**config.mk**
```make
export PLATFORM = asap7
export DESIGN_NAME = ntt_bf_unit
export DESIGN_NICKNAME = d
export VERILOG_FILES = /design/src/rtl/ntt_bf_unit.sv
export SDC_FILE = /design/constraint.sdc
export NUM_CORES = 1
export LEC_CHECK = 0
export CORE_MARGIN = 0.75
export CORE_UTILIZATION = 55
export CORNER = BC
export CTS_BUF_LIST = BUFx8_ASAP7_75t_R BUFx16f_ASAP7_75t_R
export CTS_CLUSTER_SIZE = 20
export DETAILED_ROUTE_END_ITERATION = 8
export DONT_BUFFER_PORTS = 1
export GPL_ROUTABILITY_DRIVEN = 0
export GPL_TIMING_DRIVEN = 0
export MAX_ROUTING_LAYER = M5
export PLACE_DENSITY = 0.72
export SYNTH_ARGS = -nofsm -noshare
export SYNTH_HDL_FRONTEND = slang
export SYNTH_SLANG_ARGS = --single-unit
```
**constraint.sdc**
```tcl
# times in ps, capacitances in fF
create_clock -name clk -period 2540 [get_ports clk]
set_input_delay 508 -clock clk [delete_from_list [all_inputs] [get_ports clk]]
set_output_delay 508 -clock clk [all_outputs]
set_load 5 [all_outputs]
```
**src/rtl/ntt_bf_unit.sv**
```systemverilog
// Radix-2 NTT/INTT butterfly: CT (u=a+wb, v=a-wb) or GS (u=a+b, v=(a-b)w) per beat, mod Q.
// Fixed latency MUL_LAT+2, one beat per cycle, built around a pipelined Montgomery multiplier.
module ntt_bf_unit #(
  parameter int unsigned DATA_WIDTH = 12,
  parameter int unsigned Q          = 3329,
  parameter int unsigned MWR2MM_D   = 4
) (
  input  logic                  clk,
  input  logic                  rst,
  input  logic                  in_valid,
  input  logic                  in_gs,
  input  logic [DATA_WIDTH-1:0] a,
  input  logic [DATA_WIDTH-1:0] b,
  input  logic [DATA_WIDTH-1:0] w,
  output logic                  out_valid,
  output logic [DATA_WIDTH-1:0] out_u,
  output logic [DATA_WIDTH-1:0] out_v
);

  localparam int unsigned W       = DATA_WIDTH;
  localparam int unsigned D       = MWR2MM_D;
  localparam int unsigned NDIG    = W / D;
  localparam int unsigned MUL_LAT = NDIG + 1;
  localparam int unsigned L       = MUL_LAT + 2;

  typedef logic [W-1:0] data_t;
  typedef logic [W+1:0] acc_t;

  localparam data_t QD = data_t'(Q);
  localparam acc_t  QA = acc_t'(Q);

  function automatic data_t mod_add(data_t x, data_t y);
    logic [W:0] s;
    s = {1'b0, x} + {1'b0, y};
    if (s >= {1'b0, QD}) s = s - {1'b0, QD};
    return s[W-1:0];
  endfunction

  // Top bit of the (W+1)-bit difference is the sign; y may be Q (alias of 0).
  function automatic data_t mod_sub(data_t x, data_t y);
    logic [W:0] d;
    d = {1'b0, x} - {1'b0, y};
    if (d[W]) d = d + {1'b0, QD};
    return d[W-1:0];
  endfunction

  // D iterations of bit-serial Montgomery reduction; t stays below 2Q.
  function automatic acc_t mont_digit(acc_t t_in, logic [D-1:0] dig, data_t bb);
    acc_t t;
    t = t_in;
    for (int j = 0; j < int'(D); j++) begin
      if (dig[j]) t = t + acc_t'(bb);
      if (t[0]) t = t + QA;
      t = t >> 1;
    end
    return t;
  endfunction

  // S0 input mapping
  data_t x0_d, ma0_d;
  always_comb begin
    x0_d  = a;
    ma0_d = b;
    if (in_gs) begin
      x0_d  = mod_add(a, b);
      ma0_d = mod_sub(a, b);
    end
  end

  data_t x_q  [MUL_LAT+1];
  logic  gs_q [MUL_LAT+1];
  data_t ma_p [NDIG];
  data_t mb_p [NDIG];
  acc_t  t_q  [NDIG];
  acc_t  t_d  [NDIG];
  data_t p_q;

  for (genvar k = 0; k < int'(NDIG); k++) begin : g_mul
    acc_t t_in;
    if (k == 0) begin : g_first
      assign t_in = '0;
    end else begin : g_rest
      assign t_in = t_q[k-1];
    end
    assign t_d[k] = mont_digit(t_in, ma_p[k][k*D +: D], mb_p[k]);
  end

  // Datapath registers run every cycle and carry no reset.
  always_ff @(posedge clk) begin
    x_q[0]  <= x0_d;
    gs_q[0] <= in_gs;
    ma_p[0] <= ma0_d;
    mb_p[0] <= w;
    for (int k = 1; k <= int'(MUL_LAT); k++) begin
      x_q[k]  <= x_q[k-1];
      gs_q[k] <= gs_q[k-1];
    end
    for (int k = 1; k < int'(NDIG); k++) begin
      ma_p[k] <= ma_p[k-1];
      mb_p[k] <= mb_p[k-1];
    end
    for (int k = 0; k < int'(NDIG); k++) begin
      t_q[k] <= t_d[k];
    end
    p_q <= (t_q[NDIG-1] >= QA) ? data_t'(t_q[NDIG-1] - QA) : data_t'(t_q[NDIG-1]);
  end

  data_t u_d, v_d;
  always_comb begin
    u_d = mod_add(x_q[MUL_LAT], p_q);
    v_d = mod_sub(x_q[MUL_LAT], p_q);
    if (gs_q[MUL_LAT]) begin
      u_d = x_q[MUL_LAT];
      v_d = (p_q == QD) ? '0 : p_q;
    end
  end

  logic [L-1:0] valid_q;

  always_ff @(posedge clk) begin
    if (rst) begin
      valid_q <= '0;
      out_u   <= '0;
      out_v   <= '0;
    end else begin
      valid_q <= {valid_q[L-2:0], in_valid};
      if (valid_q[L-2]) begin
        out_u <= u_d;
        out_v <= v_d;
      end
    end
  end

  assign out_valid = valid_q[L-1];

  a_in_range: assert property (@(posedge clk) disable iff (rst)
    in_valid |-> (a < QD && b < QD && w < QD));

endmodule

```
==> results.txt <==
----------------------------------------------------
[Status]
  Status ... complete, no violations

[Clocking]
  # H-tree levels ... 1
  Clock latency reported for the late side of the worst-skew pair ... roughly 63 ps
  Clock tree root buffer cell ... BUFx8_ASAP7_75t_R
  # Post-CTS Setup Buffers ... 0
  Post-cts resize count ... 0
  Post-CTS Hold Buffers ... 0
  Sinks on Clock Net ... between 200 and 250
  Max Buffers Root-to-Sink ... 3
  Clock transition time at the flip-flop clock pins of the worst setup and hold paths ... 14 ps
  Number of buffers created by CTS ... 14
  Clock tree from TritonCTS ... built

[Worst setup path]
  Setup slack of the most critical reg-to-reg path ... around 1500 ps
  Endpoint class of the critical path ... flop
  Worst reg2reg startpoint ... mb_p[0][12]
  Worst EP arrival ... 1048 ps
  Worst r2r path cells ... 39
  CP startpoint kind ... flop
  Critical Path Start ... mb_p[0][12]
  Capturing point of the worst reg2reg path ... t_q[0][24]
  Cell with the largest stage delay on the worst path ... FAx1_ASAP7_75t_R
  Worst-path fanout max ... 10
  Data required time of the critical path ... 2592 ps
  Peak per-stage delay on the critical path ... 62 ps
  Start-to-end type of the worst setup path ... reg2reg
  Critical Path End ... t_q[0][24]
  Cell occurring most often along the worst timing path ... FAx1_ASAP7_75t_R

[Timing]
  Total Neg Setup Slack ... 0 ps
  RSZ-0062 raised after global routing ... false
  Fin crit period ... 996 ps
  Final setup violation count ... 0
  Number of max-slew violations in the final report ... 0
  Relative slew slack ... 66.3%
  Least-Margin Pin Slew ... 108 ps
  Max Fclk ... 1000 MHz
  Final hold violation count ... 0
  Layout Skew ... just under 6 ps
  Portion of the clock cycle consumed by the worst path in the final layout ... 39.2%

[Route]
  Initial DRC count ... 392
  Drt drc ... 0
  Detailed-route vias per instance ... between 7 and 8
  Initial DRT Pass Iterations ... 4
  Total wire length ... 4480 um
  Number of nets still failing antenna checks after routing ... 0
  Avg WL per Cell ... approximately 1.9 um
  Via total after detailed routing ... between 15000 and 20000

[Die]
  Row cnt ... 81
  Floorplan Core Area ... ~480 sq um
  Initial Utilization ... 55.9%
  IO Pins ... 65
  Die W ... between 20 and 25 um
  Die ar. ... 561 sq um
  Y dimension of the die ... 23.7 um

[Cells and area]
  Final antenna diode count ... 0
  Proportion of layout cells with a drive suffix above 1 ... 38.4%
  Filler Cells Inserted ... 2472
  Net count, final ... ~2300
  Flip-flop and latch area ... roughly 60 sq um
  Footprint of the multi-input gates ... 190 sq um
  Signed area change from the synthesized netlist to the final layout ... 3.73%

[Yosys]
  Post-synthesis sequential area ratio ... 22.2%
  Ys flop type ... DFFHQNx1_ASAP7_75t_R
  Synthesized area divided by synthesized cell count ... between 0.1 and 0.15 sq um
  Count of warnings emitted by yosys ... 6
  Post-synthesis instance total ... 2151
  Synth Cell Area ... 271 sq um
  Number of register bits inferred by synthesis ... approximately 210
  Syn_nets ... 2287
  Distinct cell type count after synthesis ... 50
  Share of async-settable or async-resettable flops after synthesis ... 0%

[Worst hold path]
  Worst hold path class ... reg2reg

[GRT]
  Total global-route track usage ... 12.7%
  Wire length of the first global-routing pass ... 7420 um
  Largest net degree at the start of global routing ... 21
  Vias in the first global route ... approximately 16000
  Total congestion overflow ... 0

[Placed design]
  Number of buffers added on ports ... 0
  Placed wire-length estimate after detailed placement ... 3830 um

[Job]
  Max-capacitance violation count ... 0

----------------------------------------------------
[layout make-up]
type	instances	share of cell area, %
inverters	296	4.62
multi-input cells	1558	67.8
plain buffers	91	2.54
flip-flops and latches	206	21.4
clock buffers	19	1.91
well taps	162	1.68
[worst max-delay path: cells and delay by family (launching register included)]
kind	cells	cell delay [ps]
buffers and inverters	5	83
AND/OR/NAND/NOR	11	193
AO/OA/AOI/OAI	4	86
XOR/XNOR	6	156
adder cells (fa/ha/maj)	13	416
flip-flops	1	46
[Yosys cell counts, types with 69 or more instances]
master	n	share of area, %
AO21x1_ASAP7_75t_R	162	5.2
NOR2x1_ASAP7_75t_R	92	3.0
MAJx2_ASAP7_75t_R	107	5.2
INVx1_ASAP7_75t_R	294	4.8
NAND2x1_ASAP7_75t_R	123	4.0
XOR2x2_ASAP7_75t_R	89	5.3
DFFHQNx1_ASAP7_75t_R	206	22
AND3x1_ASAP7_75t_R	69	2.2
BUFx2_ASAP7_75t_R	76	2.0
AND2x2_ASAP7_75t_R	132	4.3
XNOR2x2_ASAP7_75t_R	212	13
FAx1_ASAP7_75t_R	96	7.2
[registers in the layout (all words and copies together) (netlist names)]
name / cells
x_q: 60
mb_p: 36
ma_p: 24
p_q: 12
valid_q: 6
t_q: 39
gs_q: 5
out_u: 12
out_v: 12
[cells in the final DEF, fill, tap and decap left out, types with 12 or more instances in the layout]
cell type | Yosys | final
INVx1_ASAP7_75t_R | 294 | 294
XNOR2x2_ASAP7_75t_R | 212 | 212
DFFHQNx1_ASAP7_75t_R | 206 | 206
AO21x1_ASAP7_75t_R | 162 | 162
AND2x2_ASAP7_75t_R | 132 | 132
NAND2x1_ASAP7_75t_R | 123 | 123
MAJx2_ASAP7_75t_R | 107 | 107
FAx1_ASAP7_75t_R | 96 | 96
NOR2x1_ASAP7_75t_R | 92 | 92
XOR2x2_ASAP7_75t_R | 89 | 89
BUFx2_ASAP7_75t_R | 76 | 76
AND3x1_ASAP7_75t_R | 69 | 69
OA21x2_ASAP7_75t_R | 57 | 57
OR3x1_ASAP7_75t_R | 55 | 55
OAI21x1_ASAP7_75t_R | 50 | 50
OR2x2_ASAP7_75t_R | 48 | 48
OA211x2_ASAP7_75t_R | 32 | 32
AOI21x1_ASAP7_75t_R | 32 | 32
OR4x1_ASAP7_75t_R | 32 | 32
AND4x1_ASAP7_75t_R | 20 | 20
AO32x1_ASAP7_75t_R | 16 | 16
AOI211x1_ASAP7_75t_R | 14 | 14
AO221x1_ASAP7_75t_R | 14 | 14
BUFx16f_ASAP7_75t_R | 0 | 14
NAND3x1_ASAP7_75t_R | 12 | 12
AO211x2_ASAP7_75t_R | 12 | 12
[cell families after synthesis]
logic type	synth area share, %
AND/OR/NAND/NOR	20.7
adder cells (fa/ha/maj)	12.4
flip-flops	22.2
AO/OA/AOI/OAI	18.8
buffers and inverters	7.43
XOR/XNOR	18.4
[through the flow]
stage | cell area, sq um | cells | setup WS [ps] | hold slack [ps] | util (%)
detailed placement | 275 | 2313 | 1522 | 28.4 | 56.9
floorplan | 271 | 2151 | 1552 | 28.2 | -
CTS | 281 | 2332 | 1541 | 24.2 | 58.0
finish | 281 | 2332 | 1544 | 23.4 | 58.0
global placement | 275 | 2313 | 1525 | 28.3 | 56.9
global route | 281 | 2332 | 1505 | 25.7 | 58.0
[routing by layer]
layer	GRT usage (%)	vias to the layer above	wire length (um)
M1	-	6903	-
M2	20.0	9466	1610
M3	23.6	497	2550
M4	1.37	99	207
M5	1.59	0	114
M6	-	0	0
M7	-	-	0
[how the worst min path moves through the flow]
stage	from	end	slack [ps]	cells past startpoint
after floorplan	gs_q[0][0]	gs_q[0][1]	28	1
after global placement	x_q[0][1]	x_q[0][13]	28	1
after detailed placement	x_q[0][31]	x_q[0][43]	28	1
after CTS	x_q[0][40]	x_q[0][52]	24	1
after global routing	x_q[0][9]	x_q[0][21]	26	1
final	x_q[0][40]	x_q[0][52]	23	1
Power is not shown: default switching activity piles up to over one toggle a cycle in this logic, so the estimate is an artifact.
